The PDK used here is ASAP7 with modified .lib files: the timing, capacitance and power values were changed, while the .lef, .gds and wire RC files are unchanged. All results below are for the modified .lib, and differ from what the original PDK gives.

### src/rtl/bip_fetch_ctrl.sv
// BIP instruction-fetch and control unit: two-cycle fetch/execute sequencing plus a terminal HALT.
// Optional macro BIP_CYCLE_COUNT_EN adds a 32-bit free-running cycle counter output.
module bip_fetch_ctrl #(
  parameter int len_addr   = 11,
  parameter int len_data   = 16,
  parameter int len_opcode = 5
) (
  input  logic                clk,
  input  logic                rst,
  output logic [len_addr-1:0] ProgAddr,
  input  logic [len_data-1:0] InstrData,
  output logic [len_addr-1:0] Operand,
  output logic [1:0]          SelA,
  output logic                SelB,
  output logic                Op,
  output logic                WrAcc,
  output logic                WrRam,
  output logic                RdRam,
  output logic                InstrValid,
  output logic                Halted
`ifdef BIP_CYCLE_COUNT_EN
  ,
  output logic [31:0]         CycleCount
`endif
);

  typedef enum logic [1:0] {
    FETCH = 2'd0,
    EXEC  = 2'd1,
    HALT  = 2'd2
  } state_e;

  localparam logic [len_opcode-1:0] OpHlt  = len_opcode'(0);
  localparam logic [len_opcode-1:0] OpSto  = len_opcode'(1);
  localparam logic [len_opcode-1:0] OpLd   = len_opcode'(2);
  localparam logic [len_opcode-1:0] OpLdi  = len_opcode'(3);
  localparam logic [len_opcode-1:0] OpAdd  = len_opcode'(4);
  localparam logic [len_opcode-1:0] OpAddi = len_opcode'(5);
  localparam logic [len_opcode-1:0] OpSub  = len_opcode'(6);
  localparam logic [len_opcode-1:0] OpSubi = len_opcode'(7);

  state_e                state_q, state_d;
  logic [len_addr-1:0]   pc_q, pc_d;
  logic [len_opcode-1:0] opcode;

  assign opcode = InstrData[len_data-1 -: len_opcode];

  always_ff @(posedge clk or posedge rst) begin
    if (rst) begin
      state_q <= FETCH;
      pc_q    <= '0;
    end else begin
      state_q <= state_d;
      pc_q    <= pc_d;
    end
  end

  // HLT leaves the PC on its own address so ProgAddr stays frozen there.
  always_comb begin
    state_d = state_q;
    pc_d    = pc_q;
    case (state_q)
      FETCH: state_d = EXEC;
      EXEC: begin
        if (opcode == OpHlt) begin
          state_d = HALT;
        end else begin
          state_d = FETCH;
          pc_d    = pc_q + len_addr'(1);
        end
      end
      HALT:    state_d = HALT;
      default: state_d = FETCH;
    endcase
  end

  // Controls derive from the current state only, so an async reset kills any write enable at once.
  always_comb begin
    Operand    = '0;
    SelA       = 2'b00;
    SelB       = 1'b0;
    Op         = 1'b0;
    WrAcc      = 1'b0;
    WrRam      = 1'b0;
    RdRam      = 1'b0;
    InstrValid = 1'b0;
    if (state_q == EXEC) begin
      InstrValid = 1'b1;
      Operand    = InstrData[len_addr-1:0];
      case (opcode)
        OpSto: WrRam = 1'b1;
        OpLd: begin
          RdRam = 1'b1;
          WrAcc = 1'b1;
        end
        OpLdi: begin
          SelA  = 2'b01;
          WrAcc = 1'b1;
        end
        OpAdd: begin
          RdRam = 1'b1;
          SelA  = 2'b10;
          WrAcc = 1'b1;
        end
        OpAddi: begin
          SelB  = 1'b1;
          SelA  = 2'b10;
          WrAcc = 1'b1;
        end
        OpSub: begin
          RdRam = 1'b1;
          Op    = 1'b1;
          SelA  = 2'b10;
          WrAcc = 1'b1;
        end
        OpSubi: begin
          SelB  = 1'b1;
          Op    = 1'b1;
          SelA  = 2'b10;
          WrAcc = 1'b1;
        end
        default: ;
      endcase
    end
  end

  assign ProgAddr = pc_q;
  assign Halted   = (state_q == HALT);

`ifdef BIP_CYCLE_COUNT_EN
  logic [31:0] cnt_q;

  // Counts the edge that enters HALT too, then freezes.
  always_ff @(posedge clk or posedge rst) begin
    if (rst) begin
      cnt_q <= '0;
    end else if (state_q != HALT) begin
      cnt_q <= cnt_q + 32'd1;
    end
  end

  assign CycleCount = cnt_q;
`endif

endmodule

### config.mk
export PLATFORM = asap7
export DESIGN_NAME = bip_fetch_ctrl
export DESIGN_NICKNAME = d
export VERILOG_FILES = /design/src/rtl/bip_fetch_ctrl.sv
export SDC_FILE = /design/constraint.sdc
export NUM_CORES = 1
export LEC_CHECK = 0
export BC_NLDM_LIB_FILES = /design/modified/asap7sc7p5t_AO_RVT_FF_nldm_211120.lib /design/modified/asap7sc7p5t_INVBUF_RVT_FF_nldm_220122.lib /design/modified/asap7sc7p5t_OA_RVT_FF_nldm_211120.lib /design/modified/asap7sc7p5t_SIMPLE_RVT_FF_nldm_211120.lib /design/modified/asap7sc7p5t_SEQ_RVT_FF_nldm_220123.lib
export BUFFER_PORTS_ARGS = -buffer_cell BUFx2_ASAP7_75t_R
export CAP_MARGIN = 20
export CORE_MARGIN = 1.2
export CORE_UTILIZATION = 41
export CORNER = BC
export CTS_CLUSTER_SIZE = 24
export DETAILED_ROUTE_END_ITERATION = 10
export PLACE_DENSITY = 0.85
export SYNTH_ARGS = -nofsm -noshare
export SYNTH_HDL_FRONTEND = slang
export SYNTH_SLANG_ARGS = --single-unit
### constraint.sdc
# times in ps, capacitances in fF
create_clock -name clk -period 160 [get_ports clk]
set_input_delay 24 -clock clk [delete_from_list [all_inputs] [get_ports clk]]
set_output_delay 24 -clock clk [all_outputs]
set_load 5 [all_outputs]
### asap7_excerpts/config.mk
# Excerpt of asap7/config.mk
# The design's config.mk overrides what is set with ?=.
export DONT_USE_CELLS          = *x1p*_ASAP7* *xp*_ASAP7*
export DONT_USE_CELLS          += SDF* ICG*
export MIN_ROUTING_LAYER       ?= M2
export MIN_CLK_ROUTING_LAYER   ?= M4
export MAX_ROUTING_LAYER       ?= M7
### asap7_excerpts/tech.lef
# Excerpt of asap7/lef/asap7_tech_1x_201209.lef
LAYER M1
  TYPE ROUTING ;
  DIRECTION VERTICAL ;
  PITCH 0.036 ;
  WIDTH 0.018 ;
END M1
LAYER M2
  TYPE ROUTING ;
  DIRECTION HORIZONTAL ;
  WIDTH 0.018 ;
  PITCH 0.045 0.036 ;
END M2
LAYER M3
  TYPE ROUTING ;
  DIRECTION VERTICAL ;
  PITCH 0.036 ;
  WIDTH 0.018 ;
END M3
LAYER M4
  TYPE ROUTING ;
  DIRECTION HORIZONTAL ;
  PITCH 0.048 ;
  WIDTH 0.024 ;
END M4
LAYER M5
  TYPE ROUTING ;
  DIRECTION VERTICAL ;
  PITCH 0.048 ;
  WIDTH 0.024 ;
END M5
LAYER M6
  TYPE ROUTING ;
  DIRECTION HORIZONTAL ;
  PITCH 0.064 ;
  WIDTH 0.032 ;
END M6
LAYER M7
  TYPE ROUTING ;
  DIRECTION VERTICAL ;
  PITCH 0.064 ;
  WIDTH 0.032 ;
  TYPE ROUTING ;
  DIRECTION VERTICAL ;
END M7
# Excerpt of asap7/lef/asap7sc7p5t_28_R_1x_220121a.lef
SITE asap7sc7p5t
  CLASS CORE ;
  SIZE 0.054 BY 0.270 ;
END asap7sc7p5t
### asap7_excerpts/setRC.tcl
# Excerpt of asap7/setRC.tcl
# Resistance in kohm and capacitance in fF, per um of wire. Final timing uses extracted values instead.
set_layer_rc -layer M2 -resistance 4.62311E-02 -capacitance 1.84542E-01
set_layer_rc -layer M3 -resistance 3.63251E-02 -capacitance 1.53955E-01
set_layer_rc -layer M4 -resistance 2.03083E-02 -capacitance 1.89434E-01
set_layer_rc -layer M5 -resistance 1.93005E-02 -capacitance 1.71593E-01
set_layer_rc -layer M6 -resistance 1.18619E-02 -capacitance 1.76146E-01
set_layer_rc -layer M7 -resistance 1.25311E-02 -capacitance 1.47030E-01
set_wire_rc -signal -resistance 3.23151E-02 -capacitance 1.73323E-01
set_wire_rc -clock -resistance 5.13971E-02 -capacitance 1.44549E-01
### asap7_excerpts/modified/cells.lib
/* Modified .lib (not the original ASAP7 values) */
/* Excerpt of the modified library that the flow read. Cells: for some kinds of gate, the type with
   the most total area after synthesis of the first run. Some cells of the worst setup path after
   synthesis of the first run are included. Delay tables are given for some arcs of that path, cut
   to the rows and columns near its slews and loads. Further tables are examples, with their first
   few index points only. Units and nominal conditions, the same in each file, are given once. Other
   cells, attributes and tables are omitted. */
/* /design/modified/asap7sc7p5t_AO_RVT_FF_nldm_211120.lib (modified) */
library (asap7sc7p5t_AO_RVT_FF_nldm_211120) {
  delay_model : table_lookup;
  capacitive_load_unit (1,ff);
  leakage_power_unit : "1pW";
  time_unit : "1ps";
  voltage_unit : "1V";
  input_threshold_pct_fall : 50;
  input_threshold_pct_rise : 50;
  nom_voltage : 0.77;
  output_threshold_pct_fall : 50;
  output_threshold_pct_rise : 50;
  slew_lower_threshold_pct_fall : 10;
  slew_lower_threshold_pct_rise : 10;
  slew_upper_threshold_pct_fall : 90;
  slew_upper_threshold_pct_rise : 90;
  lu_table_template (delay_template_7x7_x1) {
    variable_1 : input_net_transition;
    variable_2 : total_output_net_capacitance;
  }
  cell (AOI21x1_ASAP7_75t_R) {
    area : 0.11664;
    leakage_power () {
      value : 147.043;
    }
    pin (Y) {
      direction : output;
      function : "(!A1 * !B) + (!A2 * !B)";
      max_capacitance : 23.04;
      timing () {
        related_pin : "A1";
        timing_sense : negative_unate;
        timing_type : combinational;
        cell_rise (delay_template_7x7_x1) {
          index_1 ("5, 10");
          index_2 ("0.36, 0.72");
          values ( \
            "5.1326, 6.02376", \
            "5.94118, 6.93188" \
          );
        }
      }
    }
    pin (A1) {
      direction : input;
      capacitance : 1.26459;
    }
    pin (A2) {
      direction : input;
      capacitance : 1.11157;
    }
    pin (B) {
      direction : input;
      capacitance : 1.26645;
    }
  }
}
/* /design/modified/asap7sc7p5t_INVBUF_RVT_FF_nldm_220122.lib (modified) */
library (asap7sc7p5t_INVBUF_RVT_FF_nldm_211120) {
  lu_table_template (delay_template_7x7_x1) {
    variable_1 : input_net_transition;
    variable_2 : total_output_net_capacitance;
  }
  cell (BUFx2_ASAP7_75t_R) {
    area : 0.0729;
    leakage_power () {
      value : 75.6714;
    }
    pin (Y) {
      direction : output;
      function : "A";
      max_capacitance : 92.16;
      timing () {
        related_pin : "A";
        timing_sense : positive_unate;
        timing_type : combinational;
        cell_rise (delay_template_7x7_x1) {
          index_1 ("5, 10");
          index_2 ("1.44, 2.88");
          values ( \
            "11.5497, 13.6312", \
            "12.9375, 15.0137" \
          );
        }
      }
    }
    pin (A) {
      direction : input;
      capacitance : 0.611665;
    }
  }
  cell (INVx1_ASAP7_75t_R) {
    area : 0.04374;
    leakage_power () {
      value : 32.9424;
    }
    pin (Y) {
      direction : output;
      function : "!A";
      max_capacitance : 46.08;
      timing () {
        related_pin : "A";
        timing_sense : negative_unate;
        timing_type : combinational;
        cell_rise (delay_template_7x7_x1) {
          index_1 ("5, 10");
          index_2 ("0.72, 1.44, 2.88");
          values ( \
            "3.14032, 4.33438, 6.67255", \
            "4.03397, 5.35117, 7.6788" \
          );
        }
      }
    }
    pin (A) {
      direction : input;
      capacitance : 0.977714;
    }
  }
}
/* /design/modified/asap7sc7p5t_OA_RVT_FF_nldm_211120.lib (modified) */
library (asap7sc7p5t_OA_RVT_FF_nldm_211120) {
  lu_table_template (delay_template_7x7_x1) {
    variable_1 : input_net_transition;
    variable_2 : total_output_net_capacitance;
  }
  cell (OAI21x1_ASAP7_75t_R) {
    area : 0.11664;
    leakage_power () {
      value : 79.6699;
    }
    pin (Y) {
      direction : output;
      function : "(!A1 * !A2) + (!B)";
      max_capacitance : 46.08;
      timing () {
        related_pin : "A1";
        timing_sense : negative_unate;
        timing_type : combinational;
        cell_rise (delay_template_7x7_x1) {
          index_1 ("5, 10");
          index_2 ("0.72, 1.44");
          values ( \
            "6.25176, 7.82283", \
            "7.48621, 9.03263" \
          );
        }
      }
    }
    pin (A1) {
      direction : input;
      capacitance : 1.44988;
    }
    pin (A2) {
      direction : input;
      capacitance : 1.26234;
    }
    pin (B) {
      direction : input;
      capacitance : 1.6133;
    }
  }
}
/* /design/modified/asap7sc7p5t_SIMPLE_RVT_FF_nldm_211120.lib (modified) */
library (asap7sc7p5t_SIMPLE_RVT_FF_nldm_250407) {
  lu_table_template (delay_template_7x7) {
    variable_1 : input_net_transition;
    variable_2 : total_output_net_capacitance;
  }
  power_lut_template (power_template_7x7) {
    variable_1 : input_transition_time;
    variable_2 : total_output_net_capacitance;
  }
  cell (AND3x1_ASAP7_75t_R) {
    area : 0.08748;
    cell_leakage_power : 95.4338;
    leakage_power () {
      value : 95.4338;
    }
    pin (Y) {
      direction : output;
      function : "(A * B * C)";
      max_capacitance : 46.08;
      timing () {
        related_pin : "A";
        timing_sense : positive_unate;
        timing_type : combinational;
        cell_rise (delay_template_7x7) {
          index_1 ("5, 10, 20");
          index_2 ("0.72, 1.44");
          values ( \
            "11.8655, 13.7939", \
            "12.8114, 14.7291", \
            "14.6865, 16.6143" \
          );
        }
      }
      internal_power () {
        related_pin : "C";
        rise_power (power_template_7x7) {
          index_1 ("5, 10");
          index_2 ("0.72, 1.44");
          values ( \
            "0.481626, 0.494705", \
            "0.467425, 0.480363" \
          );
        }
      }
    }
    pin (A) {
      direction : input;
      capacitance : 0.75132;
    }
    pin (B) {
      direction : input;
      capacitance : 0.704314;
    }
    pin (C) {
      direction : input;
      capacitance : 0.74223;
    }
  }
  cell (NAND3x2_ASAP7_75t_R) {
    area : 0.2916;
    cell_leakage_power : 196.493;
    leakage_power () {
      value : 196.493;
    }
    pin (Y) {
      direction : output;
      function : "(!A) + (!B) + (!C)";
      max_capacitance : 92.16;
      timing () {
        related_pin : "A";
        timing_sense : negative_unate;
        timing_type : combinational;
        cell_rise (delay_template_7x7) {
          index_1 ("5, 10");
          index_2 ("1.44, 2.88");
          values ( \
            "5.9136, 7.66141", \
            "7.18789, 8.90504" \
          );
        }
      }
    }
    pin (A) {
      direction : input;
      capacitance : 3.03565;
    }
    pin (B) {
      direction : input;
      capacitance : 2.96199;
    }
    pin (C) {
      direction : input;
      capacitance : 2.74817;
    }
  }
  cell (NOR2x1_ASAP7_75t_R) {
    area : 0.08748;
    cell_leakage_power : 43.5793;
    leakage_power () {
      value : 43.5793;
    }
    pin (Y) {
      direction : output;
      function : "(!A * !B)";
      max_capacitance : 46.08;
      timing () {
        related_pin : "A";
        timing_sense : negative_unate;
        timing_type : combinational;
        cell_rise (delay_template_7x7) {
          index_1 ("5, 10, 20");
          index_2 ("0.72, 1.44, 2.88");
          values ( \
            "7.07036, 9.03887, 12.889", \
            "8.34035, 10.3717, 14.2411", \
            "9.97651, 12.3984, 16.6979" \
          );
        }
      }
    }
    pin (A) {
      direction : input;
      capacitance : 1.18749;
    }
    pin (B) {
      direction : input;
      capacitance : 1.20357;
    }
  }
  cell (OR3x1_ASAP7_75t_R) {
    area : 0.08748;
    pin (Y) {
      direction : output;
      function : "(A) + (B) + (C)";
      max_capacitance : 46.08;
      timing () {
        related_pin : "C";
        timing_sense : positive_unate;
        timing_type : combinational;
        cell_fall (delay_template_7x7) {
          index_1 ("10, 20, 40");
          index_2 ("0.72, 1.44, 2.88");
          values ( \
            "18.3629, 20.6468, 24.4366", \
            "19.8783, 22.1517, 25.9432", \
            "22.1488, 24.4972, 28.3982" \
          );
        }
      }
    }
    pin (A) {
      direction : input;
      capacitance : 0.960932;
    }
    pin (B) {
      direction : input;
      capacitance : 0.901385;
    }
    pin (C) {
      direction : input;
      capacitance : 0.950014;
    }
  }
  cell (OR4x1_ASAP7_75t_R) {
    area : 0.10206;
    pin (Y) {
      direction : output;
      function : "(A) + (B) + (C) + (D)";
      max_capacitance : 46.08;
      timing () {
        related_pin : "A";
        timing_sense : positive_unate;
        timing_type : combinational;
        cell_fall (delay_template_7x7) {
          index_1 ("20, 40, 80");
          index_2 ("0.72, 1.44, 2.88");
          values ( \
            "22.6539, 25.2036, 29.3811", \
            "26.9948, 29.6343, 33.887", \
            "33.5135, 36.132, 40.3716" \
          );
        }
      }
    }
    pin (A) {
      direction : input;
      capacitance : 0.965687;
    }
    pin (B) {
      direction : input;
      capacitance : 0.902058;
    }
    pin (C) {
      direction : input;
      capacitance : 0.900131;
    }
    pin (D) {
      direction : input;
      capacitance : 0.926751;
    }
  }
  cell (OR5x1_ASAP7_75t_R) {
    area : 0.11664;
    cell_leakage_power : 80.4674;
    leakage_power () {
      value : 80.4674;
    }
    pin (Y) {
      direction : output;
      function : "(A) + (B) + (C) + (D) + (E)";
      max_capacitance : 46.08;
      timing () {
        related_pin : "E";
        timing_sense : positive_unate;
        timing_type : combinational;
        cell_fall (delay_template_7x7) {
          index_1 ("5, 10, 20");
          index_2 ("1.44, 2.88, 5.76");
          values ( \
            "30.8682, 35.4532, 43.019", \
            "31.6049, 36.1995, 43.7596", \
            "32.9015, 37.4897, 45.0385" \
          );
        }
      }
    }
    pin (A) {
      direction : input;
      capacitance : 0.83399;
    }
    pin (B) {
      direction : input;
      capacitance : 0.768043;
    }
    pin (C) {
      direction : input;
      capacitance : 0.765097;
    }
    pin (D) {
      direction : input;
      capacitance : 0.765694;
    }
    pin (E) {
      direction : input;
      capacitance : 0.825624;
    }
  }
  cell (TIEHIx1_ASAP7_75t_R) {
    area : 0.04374;
    cell_leakage_power : 0.916737;
    leakage_power () {
      value : 0.916737;
    }
    pin (H) {
      direction : output;
      function : "1";
    }
  }
  cell (XNOR2x2_ASAP7_75t_R) {
    area : 0.16038;
    cell_leakage_power : 179.063;
    leakage_power () {
      value : 179.063;
    }
    pin (Y) {
      direction : output;
      function : "(A * B) + (!A * !B)";
      max_capacitance : 92.16;
      timing () {
        related_pin : "B";
        timing_sense : non_unate;
        timing_type : combinational;
        cell_rise (delay_template_7x7) {
          index_1 ("5, 10, 20");
          index_2 ("1.44, 2.88, 5.76");
          values ( \
            "13.3851, 14.8853, 17.5662", \
            "14.3537, 15.8493, 18.5335", \
            "16.0923, 17.587, 20.2732" \
          );
        }
      }
      internal_power () {
        related_pin : "B";
        rise_power (power_template_7x7) {
          index_1 ("5, 10, 20");
          index_2 ("1.44, 2.88");
          values ( \
            "1.94752, 1.97825", \
            "1.92891, 1.95781", \
            "1.91763, 1.9471" \
          );
        }
      }
    }
    pin (A) {
      direction : input;
      capacitance : 1.2554;
    }
    pin (B) {
      direction : input;
      capacitance : 1.17663;
    }
  }
}
/* /design/modified/asap7sc7p5t_SEQ_RVT_FF_nldm_220123.lib (modified) */
library (asap7sc7p5t_SEQ_RVT_FF_nldm_220123) {
  lu_table_template (delay_template_7x7) {
    variable_1 : input_net_transition;
    variable_2 : total_output_net_capacitance;
  }
  power_lut_template (passive_power_template_7x1) {
    variable_1 : input_transition_time;
  }
  cell (DFFASRHQNx1_ASAP7_75t_R) {
    area : 0.37908;
    leakage_power () {
      value : 181.137;
    }
    pin (QN) {
      direction : output;
      function : "IQN";
      max_capacitance : 46.08;
      timing () {
        related_pin : "CLK";
        timing_sense : non_unate;
        timing_type : rising_edge;
        cell_fall (delay_template_7x7) {
          index_1 ("5, 10, 20");
          index_2 ("2.88, 5.76, 11.52");
          values ( \
            "47.2242, 56.9538, 72.645", \
            "48.7774, 58.5041, 74.1947", \
            "51.6101, 61.3373, 77.0251" \
          );
        }
      }
    }
    pin (CLK) {
      direction : input;
      capacitance : 0.62894;
      internal_power () {
        when : "(!D * !RESETN * !SETN * !QN)";
        rise_power (passive_power_template_7x1) {
          index_1 ("5, 10");
          values ( \
            "0.45492, 0.448338" \
          );
        }
      }
    }
    pin (D) {
      direction : input;
      capacitance : 0.779286;
    }
    pin (RESETN) {
      direction : input;
      capacitance : 1.00364;
    }
    pin (SETN) {
      direction : input;
      capacitance : 1.45558;
    }
    ff (IQN,IQNN) {
      clear : "!SETN";
      clocked_on : "CLK";
      next_state : "!D";
      preset : "!RESETN";
    }
  }
}
(results with the modified .lib)
**The excerpt's cells in the synthesized netlist of the first run**

Instances and area:

| library cell | count | total area (um2) |
|---|---|---|
| DFFASRHQNx1 | 13 | 4.928 |
| AND3x1 | 15 | 1.312 |
| XNOR2x2 | 6 | 0.962 |
| INVx1 | 18 | 0.787 |
| NAND3x2 | 1 | 0.292 |
| NOR2x1 | 3 | 0.262 |
| AOI21x1 | 2 | 0.233 |
| OAI21x1 | 2 | 0.233 |
| OR5x1 | 2 | 0.233 |
| BUFx2 | 3 | 0.219 |
| OR4x1 | 2 | 0.204 |
| OR3x1 | 2 | 0.175 |
| TIEHIx1 | 1 | 0.044 |
| other types (10) | 17 | 2.012 |
| all cells | 87 | 11.897 |

**Slew, load and delay along the worst setup path after synthesis of the first run**

No wires, ideal clock.

- Path kind: register -> register
- Launch clock arrival: 0.0 ps

Arc by arc:

| library cell | pins | edges | input slew (ps) | fanout | output load (fF) | arc delay (ps) | output arrival (ps) |
|---|---|---|---|---|---|---|---|
| DFFASRHQNx1 | CLK -> QN | rise -> fall | 0.0 | 4 | 4.38 | 50.8 | 50.8 |
| OR4x1 | A -> Y | fall -> fall | 34.3 | 1 | 0.83 | 26.1 | 76.9 |
| OR5x1 | E -> Y | fall -> fall | 9.7 | 3 | 3.14 | 36.8 | 113.7 |
| OR3x1 | C -> Y | fall -> fall | 21.4 | 2 | 1.70 | 23.0 | 136.7 |
| XNOR2x2 | B -> Y | fall -> rise | 12.4 | 1 | 0.78 | 14.1 | 150.8 |

- Data arrival time: 150.8 ps
- Required time: 145.4 ps
- Path slack: -5.5 ps

(results with the modified .lib)
==> results of run 1 <==
flip-flops by register name (all words and copies together) (netlist names):
name      flops
ProgAddr     11
state_q       2
cells in the mapped netlist (2+ instances only):
master / count / area, um2
XNOR2x2: 6 / 0.962
OR4x1: 2 / 0.204
AND4x1: 2 / 0.204
AND3x1: 15 / 1.31
AOI21x1: 2 / 0.233
BUFx2: 3 / 0.219
NOR2x1: 3 / 0.262
INVx1: 18 / 0.787
OR3x1: 2 / 0.175
DFFASRHQNx1: 13 / 4.93
AND2x2: 7 / 0.612
OR5x1: 2 / 0.233
OAI21x1: 2 / 0.233
critical path, stage by stage, from the launching register on:
cell and delay, ps:
DFFASRHQNx1 48, INVx1 8, AND2x2 13, AND3x4 17, AND4x1 16, BUFx3 15
power groups by stage:
| stage | sequential, mW | combinational [mW] | clock (mW) |
|---|---|---|---|
| after CTS | 0.295 | 0.741 | 0.100 |
| after floorplan | 0.305 | 0.473 | 0 |
| final | 0.294 | 0.740 | 0.100 |
| after global placement | 0.297 | 0.683 | 0 |
| after detailed placement | 0.299 | 0.690 | 0 |
| after global routing | 0.297 | 0.766 | 0.104 |
cell type report:
cell class | count | share of cell area [%]
multi-input cells | 51 | 31.8
flip-flops and latches | 13 | 26.6
repair buffers | 59 | 26.6
well taps | 38 | 5.98
inverters | 18 | 4.25
tie cells | 13 | 3.07
clock buffers | 4 | 1.73
timing repair:
item,4_1_cts,5_1_grt
gates resized for setup,26,2
pin swaps,7,0
setup buffers,2,2
endpoints found under the setup margin,7,21
gates cloned,0,0
through the flow:
stage	utilization, %	instances	area [um2]	power, mW
after floorplan	-	99	12.4	0.778
after global placement	64.2	189	17.4	0.980
after detailed placement	64.2	189	17.4	0.989
after CTS	68.0	195	18.5	1.14
after global routing	68.3	196	18.5	1.17
final	68.3	196	18.5	1.13
path summary, 6_finish.rpt:
kind | start | to | slack (ps) | cells after the start
min in group clk | InstrData[11] | state_q[1] | 13 | 3
worst min-delay path | rst | ProgAddr[7] | 3 | 2
max in group asynchronous | rst | ProgAddr[8] | 145 | 2
worst max register to register | ProgAddr[6] | ProgAddr[9] | 3 | 4
worst min register to register | ProgAddr[10] | ProgAddr[10] | 38 | 2
worst max-delay path | state_q[0] | SelA[0] | -11 | 5
routing by layer:
metal / vias up / GRT usage (%)
M7: - / 0
M4: 30 / 3.06
M6: 0 / 0
M3: 72 / 13.0
M2: 531 / 11.4
M1: 410 / -
M5: 0 / 4.27
cells by family (layout without fill, tap and decap cells):
logic type | Yosys count | in the layout | share of synthesized area [%]
other cells | 1 | 13 | 0.368
simple gates | 36 | 36 | 31.5
compound gates | 8 | 8 | 7.48
xor+xnor | 7 | 7 | 9.56
flops | 13 | 13 | 41.4
buf+inv | 22 | 81 | 9.68
==> summary.txt, run 1 <==
Pins Over Slew Limit - 0
most frequent cells in the layout - 33 x BUFx2, 25 x BUFx3, 18 x INVx1
Detail Placement HPWL - 246 um
CTS sink cnt - 13
synthesized instance count - 87
core outline area - 27.1 um2
initial core utilization - 43.8%
Syn Std Cell Area - 11.9 um2
switching power total - 0.443 mW
Comb power frac - 65.2%
CTS tree - built
vias in the first global route - 1061
Hold-fix buffers, CTS - 0
most common flop cell mapped by yosys - DFFASRHQNx1
switching fraction of total power - 39.1%
IO Pins - 49
Rows - 19
M3 wire length - 144 um
Synth-to-Final Area Change - 55.8%
sequential power share - 25.9%
Max Cap Viol - 0
PwrDens - 61200 nW/um2
DRT iter0 DRCs - 35
PortBufs - 48
Sequential Area - 4.93 um2
YS warnings - 1
Worst setup EP type - output port
Antenna Diode Count - 0
Clock Pin Slew Worst Setup and Hold Paths - 17 ps
Max IR drop VDD - 21.5 mV
Mapped Avg Cell Area - 0.137 um2
commonest non-fill, non-tap cell in the layout - BUFx2
Worst Hold Class - input port to asynchronous set/reset pin
crit path launch type - register
pre-CTS WS - 6.72 ps
largest net degree at the start of global routing - 16
CTS Buf Count - 3
slew margin rel. - 81.5%
register bit count reported by yosys - 13
die area - 60.6 um2
first-pass GRT wire length - 483 um
fmax - 5860 MHz
final hold violations - 0
DRC viols - 0
routed len/inst - 1.55 um
Vias - 1043
clock root buffer - BUFx2
gpl congestion - 0.517
# H-tree levels - 1
RSZ-0062 raised after global routing - yes
failing checks - setup timing
share of post-route cells with drive strength above 1 - 51.3%
Yosys cell types - 23
setup slack after layout - -10.7 ps
WP data required - 136 ps
FILL cells - 135
DR top layer - M5
mean number of vias per cell - 5.32
grt ovf - 0
final wirelength - 304 um
P_int - 0.691 mW
setup_tns - -81.3 ps
worst skew pair latency - 29 ps
Worst Path Max Fanout - 8
worst-case clock skew - 2.05 ps
WS Path Type - register to output port
GR Util All Layers - 6.42%
asr flop ratio synth - 100%
Period minus WS final - 171 ps
Multi-input gate area - 5.89 um2
part of the cycle the worst path needs - 107%
clock share of power - 8.9%
Final Net Count - 177
DRT M2 WL - 90 um
Die Span X - 7.79 um
Worst-Margin Slew - 59.2 ps
Post-DRT Antenna Nets - 0
Fin Hold WS - 2.91 ps
Seq/Total Area, Yosys - 41.4%
M4 routed WL - 38 um
CP arrival - 147 ps
setup violators final - 18
first drt pass iteration count - 3
Die H - 7.79 um
outcome - finished, violations left
CTS Buffer Depth - 2
Pleak - 11.4 nW
Note: power is estimated with default switching activity, not from simulation.
==> run 2: changes to the inputs <==
==> constraint.sdc (replaced) <==
# times in ps, capacitances in fF
create_clock -name clk -period 160 [get_ports clk]
set_input_delay 16 -clock clk [delete_from_list [all_inputs] [get_ports clk]]
set_output_delay 16 -clock clk [all_outputs]
set_load 5 [all_outputs]
(results with the modified .lib)
==> summary.txt, run 2 (same netlist as run 1, synthesis figures left out) <==
Pleak - 11.6 nW (was 11.4 nW)
IO Pins - 49 (unchanged)
CTS Buf Count - 3 (unchanged)
RSZ-0062 raised after global routing - yes (unchanged)
Synth-to-Final Area Change - 56.7% (was 55.8%)
Worst-Margin Slew - 60.4 ps (was 59.2 ps)
Die H - 7.79 um (unchanged)
Worst Path Max Fanout - 8 (unchanged)
sequential power share - 25.9% (about the same)
final hold violations - 0 (unchanged)
first drt pass iteration count - 2 (was 3)
CTS Buffer Depth - 2 (unchanged)
largest net degree at the start of global routing - 16 (unchanged)
fmax - 6190 MHz (was 5860 MHz)
Max IR drop VDD - 19.9 mV (was 21.5 mV)
worst-case clock skew - 2.64 ps (was 2.05 ps)
die area - 60.6 um2 (unchanged)
GR Util All Layers - 6.00% (was 6.42%)
core outline area - 27.1 um2 (unchanged)
failing checks - setup timing (unchanged)
total power - 1.14 mW (was 1.13 mW)
DRT iter0 DRCs - 42 (was 35)
R2R Path Start - ProgAddr[6] (unchanged)
Fin Hold WS - 3.69 ps (was 2.91 ps)
initial core utilization - 43.8% (unchanged)
Max Cap Viol - 0 (unchanged)
PwrDens - 60900 nW/um2 (was 61200 nW/um2)
commonest non-fill, non-tap cell in the layout - BUFx2 (unchanged)
FF-to-FF path depth - 4 (unchanged)
Period minus WS final - 162 ps (was 171 ps)
Sequential Area - 4.93 um2 (unchanged)
most frequent cells in the layout - 34 x BUFx2, 24 x BUFx3, 18 x INVx1 (was 33 x BUFx2, 25 x BUFx3, 18 x INVx1)
share of post-route cells with drive strength above 1 - 51.6% (was 51.3%)
RR Endpoint - ProgAddr[9] (unchanged)
grt ovf - 0 (unchanged)
part of the cycle the worst path needs - 101% (was 107%)
clock share of power - 7.8% (was 8.9%)
Multi-input gate area - 5.89 um2 (unchanged)
WS Path Type - register to output port (unchanged)
Largest register FFs - 11 (unchanged)
vias in the first global route - 1025 (was 1061)
Detail Placement HPWL - 241 um (was 246 um)
crit path launch type - register (unchanged)
Post-DRT Antenna Nets - 0 (unchanged)
slew margin rel. - 81.1% (was 81.5%)
setup violators final - 2 (was 18)
Pins Over Slew Limit - 0 (unchanged)
worst reg2reg setup slack - 2 ps (was 3 ps)
gpl congestion - 0.510 (was 0.517)
Comb power frac - 66.4% (was 65.2%)
Die Span X - 7.79 um (unchanged)
Antenna Diode Count - 0 (unchanged)
Worst Hold Class - input port to asynchronous set/reset pin (unchanged)
Rows - 19 (unchanged)
FILL cells - 147 (was 135)
Clock Pin Slew Worst Setup and Hold Paths - 20 ps (was 17 ps)
CTS sink cnt - 13 (unchanged)
DRC viols - 0 (unchanged)
setup slack after layout - -1.52 ps (was -10.7 ps)
clock root buffer - BUFx2 (unchanged)
CTS tree - built (unchanged)
final wirelength - 287 um (was 304 um)
PortBufs - 48 (unchanged)
Final Net Count - 178 (was 177)
final std cells w/o fill - 197 (was 196)
Worst setup EP type - output port (unchanged)
worst skew pair latency - 30 ps (was 29 ps)
switching fraction of total power - 39.3% (was 39.1%)
CP arrival - 146 ps (was 147 ps)
Finished Core Util - 68.7% (was 68.3%)
Placed Cells - 189 (unchanged)
switching power total - 0.447 mW (was 0.443 mW)
P_int - 0.689 mW (was 0.691 mW)
first-pass GRT wire length - 458 um (was 483 um)
# H-tree levels - 1 (unchanged)
Vias - 1048 (was 1043)
WP data required - 144 ps (was 136 ps)
routed len/inst - 1.46 um (was 1.55 um)
outcome - finished, violations left (unchanged)
mean number of vias per cell - 5.32 (about the same)
-- run 2: metal layers --
| metal | global-route usage, % | routed length, um | part of all wire, % | vias up |
|---|---|---|---|---|
| M7 | 0 | 0 | 0 | - |
| M1 | - | - | - | 412 |
| M4 | 3.47 | 37 | 13 | 33 |
| M2 | 11.8 | 92 | 32 | 519 |
| M5 | 3.99 | 25 | 8.7 | 0 |
| M6 | 0 | 0 | 0 | 0 |
| M3 | 10.7 | 131 | 46 | 84 |
-- run 2: layout make-up --
type	instances	share of cell area [%]
clock buffers	3	1.17
flip-flops and latches	13	26.4
repair buffers	60	27.3
well taps	38	5.94
clock inverters	1	0.313
tie cells	13	3.05
multi-input cells	51	31.6
inverters	18	4.22
-- run 2: worst max-delay path by stage --
stage	start	to	slack [ps]
3_3_place_gp	ProgAddr[6]	ProgAddr[9]	9
4_1_cts	state_q[0]	RdRam	-1
2_1_floorplan	ProgAddr[3]	ProgAddr[9]	0.3
3_5_place_dp	ProgAddr[6]	ProgAddr[9]	7
6_report	state_q[0]	SelA[0]	-2
5_1_grt	state_q[0]	SelA[0]	-6
-- run 2: power groups by stage --
stage / clock network, mW / logic, mW / registers [mW]
floorplan: 0 / 0.473 / 0.305
global placement: 0 / 0.685 / 0.296
detailed placement: 0 / 0.689 / 0.299
CTS: 0.0897 / 0.711 / 0.294
global route: 0.0947 / 0.779 / 0.297
finish: 0.0881 / 0.753 / 0.294
-- run 2: through the flow --
step                      setup TNS, ps  setup slack (ps)  instance area (um2)
final                             -2.57             -1.52                 18.6
after floorplan                       0             0.312                 12.4
after CTS                         -2.23             -1.23                 18.1
after global placement                0              8.73                 17.4
after global routing              -27.0             -6.49                 18.6
after detailed placement              0              6.69                 17.4
-- run 2: worst max-delay path, cell delays in order (launching register included) --
cell,delay (ps)
DFFASRHQNx1,46
INVx1,7
AND2x2,13
AND3x4,17
AND4x1,17
BUFx3,15
-- run 2: repair_timing --
action,4_1_cts,5_1_grt
hold buffers,1,0
setup endpoints to repair,7,20
resized for setup,10,18
pin swaps,2,1
endpoints found under the hold margin,13,0
setup buffers,1,2
==> run 3: changes to the inputs <==
--- a/config.mk
+++ b/config.mk
@@ -5,15 +5,16 @@
 export SDC_FILE = /design/constraint.sdc
 export NUM_CORES = 1
 export LEC_CHECK = 0
+export ABC_AREA = 1
 export BC_NLDM_LIB_FILES = /design/modified/asap7sc7p5t_AO_RVT_FF_nldm_211120.lib /design/modified/asap7sc7p5t_INVBUF_RVT_FF_nldm_220122.lib /design/modified/asap7sc7p5t_OA_RVT_FF_nldm_211120.lib /design/modified/asap7sc7p5t_SIMPLE_RVT_FF_nldm_211120.lib /design/modified/asap7sc7p5t_SEQ_RVT_FF_nldm_220123.lib
 export BUFFER_PORTS_ARGS = -buffer_cell BUFx2_ASAP7_75t_R
 export CAP_MARGIN = 20
 export CORE_MARGIN = 1.2
-export CORE_UTILIZATION = 41
+export CORE_UTILIZATION = 43
 export CORNER = BC
 export CTS_CLUSTER_SIZE = 24
 export DETAILED_ROUTE_END_ITERATION = 10
-export PLACE_DENSITY = 0.85
+export PLACE_DENSITY = 0.86
 export SYNTH_ARGS = -nofsm -noshare
 export SYNTH_HDL_FRONTEND = slang
 export SYNTH_SLANG_ARGS = --single-unit
(results with the modified .lib)
==> summary.txt, run 3 <==
Multi-input gate area - 7.28 um2 (was 5.89 um2)
vias in the first global route - 1145 (was 1025)
register bit count reported by yosys - 13 (unchanged)
Worst Path Max Fanout - 3 (was 8)
CTS Buf Count - 3 (unchanged)
simple-gate share of the synthesized area - 36.5% (was 31.5%)
pre-CTS WS - 18.3 ps (was 6.69 ps)
synth top area cells - DFFASRHQNx1 37%, AND3x1 13%, XOR2x2 11%, NAND3x1 6.1%, INVx1 5.9% (was DFFASRHQNx1 41%, AND3x1 11%, XNOR2x2 8.1%, INVx1 6.6%, AND2x2 5.1%)
final std cells w/o fill - 210 (was 197)
Rows - 19 (unchanged)
P_int - 0.684 mW (was 0.689 mW)
Pleak - 11.9 nW (was 11.6 nW)
Worst-Margin Slew - 60.0 ps (was 60.4 ps)
failing checks - setup timing (unchanged)
crit path launch type - register (unchanged)
FILL cells - 152 (was 147)
die area - 63.2 um2 (was 60.6 um2)
M4 routed WL - 28 um (was 37 um)
placed cell area - 18.5 um2 (was 17.4 um2)
CP arrival - 149 ps (was 146 ps)
Vias - 1185 (was 1048)
Max Cap Viol - 0 (unchanged)
GR Util All Layers - 6.00% (about the same)
mean number of vias per cell - 5.64 (was 5.32)
WS Path Type - register to output port (unchanged)
area leader, netlist - DFFASRHQNx1 (unchanged)
post-synthesis compound-gate area fraction - 6.28% (was 7.48%)
worst skew pair latency - 29 ps (was 30 ps)
Antenna Diode Count - 0 (unchanged)
PortBufs - 48 (unchanged)
synthesized instance count - 104 (was 87)
Syn Std Cell Area - 13.2 um2 (was 11.9 um2)
Final Net Count - 191 (was 178)
commonest non-fill, non-tap cell in the layout - BUFx2 (unchanged)
Detail Placement HPWL - 249 um (was 241 um)
routed len/inst - 1.43 um (was 1.46 um)
grt ovf - 0 (unchanged)
Max IR drop VDD - 26.0 mV (was 19.9 mV)
# H-tree levels - 1 (unchanged)
switching power total - 0.491 mW (was 0.447 mW)
most common flop cell mapped by yosys - DFFASRHQNx1 (unchanged)
Worst setup EP type - output port (unchanged)
clock root buffer - BUFx2 (unchanged)
slew margin rel. - 81.2% (was 81.1%)
Largest register FFs - 11 (unchanged)
CTS Buffer Depth - 2 (unchanged)
CTS sink cnt - 13 (unchanged)
WP data required - 144 ps (about the same)
IO Pins - 49 (unchanged)
asr flop ratio synth - 100% (unchanged)
final wirelength - 301 um (was 287 um)
initial core utilization - 47.3% (was 43.8%)
final hold violations - 0 (unchanged)
Worst Hold Class - input port to asynchronous set/reset pin (unchanged)
Pins Over Slew Limit - 0 (unchanged)
largest net degree at the start of global routing - 14 (was 16)
clock share of power - 8.6% (was 7.8%)
Placed Cells - 203 (was 189)
Seq/Total Area, Yosys - 37.2% (was 41.4%)
Yosys cell types - 20 (was 23)
Fin Hold WS - 6.28 ps (was 3.69 ps)
share of post-route cells with drive strength above 1 - 47.7% (was 51.6%)
Period minus WS final - 165 ps (was 162 ps)
core outline area - 28.0 um2 (was 27.1 um2)
DRC viols - 0 (unchanged)
Mapped Avg Cell Area - 0.127 um2 (was 0.137 um2)
synth cell count leaders - 20 x AND3x1, 18 x INVx1, 13 x DFFASRHQNx1 (was 18 x INVx1, 15 x AND3x1, 13 x DFFASRHQNx1)
worst reg2reg setup slack - 8 ps (was 2 ps)
outcome - finished, violations left (unchanged)
FF-to-FF path depth - 7 (was 4)
switching fraction of total power - 41.8% (was 39.3%)
M3 wire length - 150 um (was 131 um)
Die H - 7.95 um (was 7.79 um)
count leader, synth - AND3x1 (was INVx1)
Sequential Area - 4.93 um2 (unchanged)
YS warnings - 1 (unchanged)
gpl congestion - 0.486 (was 0.510)
worst-case clock skew - 1.95 ps (was 2.64 ps)
sequential power share - 25.5% (was 25.9%)
setup slack after layout - -4.50 ps (was -1.52 ps)
DRT iter0 DRCs - 17 (was 42)
Synth top area share - 37.2% (was 41.4%)
CTS tree - built (unchanged)
first-pass GRT wire length - 470 um (was 458 um)
PwrDens - 60300 nW/um2 (was 60900 nW/um2)
Synth-to-Final Area Change - 47.1% (was 56.7%)
Final Cell Area - 19.5 um2 (was 18.6 um2)
first drt pass iteration count - 2 (unchanged)
part of the cycle the worst path needs - 103% (was 101%)
setup violators final - 2 (unchanged)
Post-DRT Antenna Nets - 0 (unchanged)
largest family of logic cells by synthesized area - simple AND/OR/NAND/NOR gates (unchanged)
DRT M2 WL - 86 um (was 92 um)
most frequent cells in the layout - 47 x BUFx2, 19 x AND3x1, 18 x INVx1 (was 34 x BUFx2, 24 x BUFx3, 18 x INVx1)
Clock Pin Slew Worst Setup and Hold Paths - 18 ps (was 20 ps)
adder-cell share of the synthesized area - 0% (unchanged)
RSZ-0062 raised after global routing - yes (unchanged)
fmax - 6080 MHz (was 6190 MHz)
Comb power frac - 65.9% (was 66.4%)
Die Span X - 7.95 um (was 7.79 um)
xor-xnor portion of the synthesized cell area - 10.9% (was 9.56%)
==> run 3: cell types whose count changed after synthesis, sizes merged, moves of 3 or more <==
cell,delta
XOR2,+9
INV,+4
NAND2,+8
NOR2,+4
XNOR2,-7
AND3,+5
NAND3,+3
==> run 3: worst paths after layout <==
check                               from           end
max reg2reg                   state_q[0]   ProgAddr[4]
min                                  rst    state_q[1]
max in group asynchronous            rst   ProgAddr[0]
min in group clk           InstrData[11]    state_q[1]
max                           state_q[0]         WrAcc
min reg2reg                 ProgAddr[10]  ProgAddr[10]
==> run 3: layer usage <==
metal  vias up  share of wire (%)  track usage, %
M3          83                 50            12.1
M5           0                 12            4.79
M7           -                  0               0
M6           0                  0               0
M4          44                9.3            2.17
M2         609                 29            10.5
M1         449                  -               -
==> run 3: what timing repair did <==
action	CTS	global route
pin swaps	3	0
hold buffers	1	0
setup buffers	2	1
hold endpoints to repair	13	0
gates resized for setup	6	6
setup endpoints to repair	4	16
==> run 3: cell type report <==
| class | instances | area share, % |
|---|---|---|
| Tie cell | 13 | 2.92 |
| Tap cell | 38 | 5.69 |
| Timing Repair Buffer | 54 | 21.9 |
| Sequential cell | 13 | 25.3 |
| Inverter | 22 | 5.24 |
| Multi-Input combinational cell | 66 | 37.4 |
| Clock buffer | 4 | 1.65 |
==> run 3: metrics by stage <==
stage | util, % | setup TNS (ps) | total power, mW
3_5_place_dp | 66.1 | 0 | 1.05
4_1_cts | 68.6 | -6.36 | 1.17
3_3_place_gp | 66.1 | 0 | 1.04
6_report | 69.6 | -6.53 | 1.17
5_1_grt | 69.6 | -32.1 | 1.21
2_1_floorplan | - | 0 | 0.867
==> run 3: worst max-delay path, cell delays in order, from the launching register on <==
cell	delay (ps)
DFFASRHQNx1	50
INVx2	8
NAND2x2	7
INVx2	6
AND3x4	15
NAND2x2	6
NAND3x1	10
BUFx3	16
==> run 3: logic make-up after synthesis <==
| kind of cell | Yosys count |
|---|---|
| xor gates and xnor gates | 9 |
| DFF | 13 |
| AOI/OAI and AO/OA | 8 |
| other | 1 |
| buffers and inverters | 24 |
| and+or+nand+nor | 49 |
==> run 3: power groups by stage <==
stage | Combinational, mW | Clock, mW | Sequential [mW]
2_1_floorplan | 0.566 | 0 | 0.300
3_3_place_gp | 0.738 | 0 | 0.303
3_5_place_dp | 0.745 | 0 | 0.304
4_1_cts | 0.764 | 0.102 | 0.299
5_1_grt | 0.801 | 0.108 | 0.303
6_report | 0.774 | 0.101 | 0.299
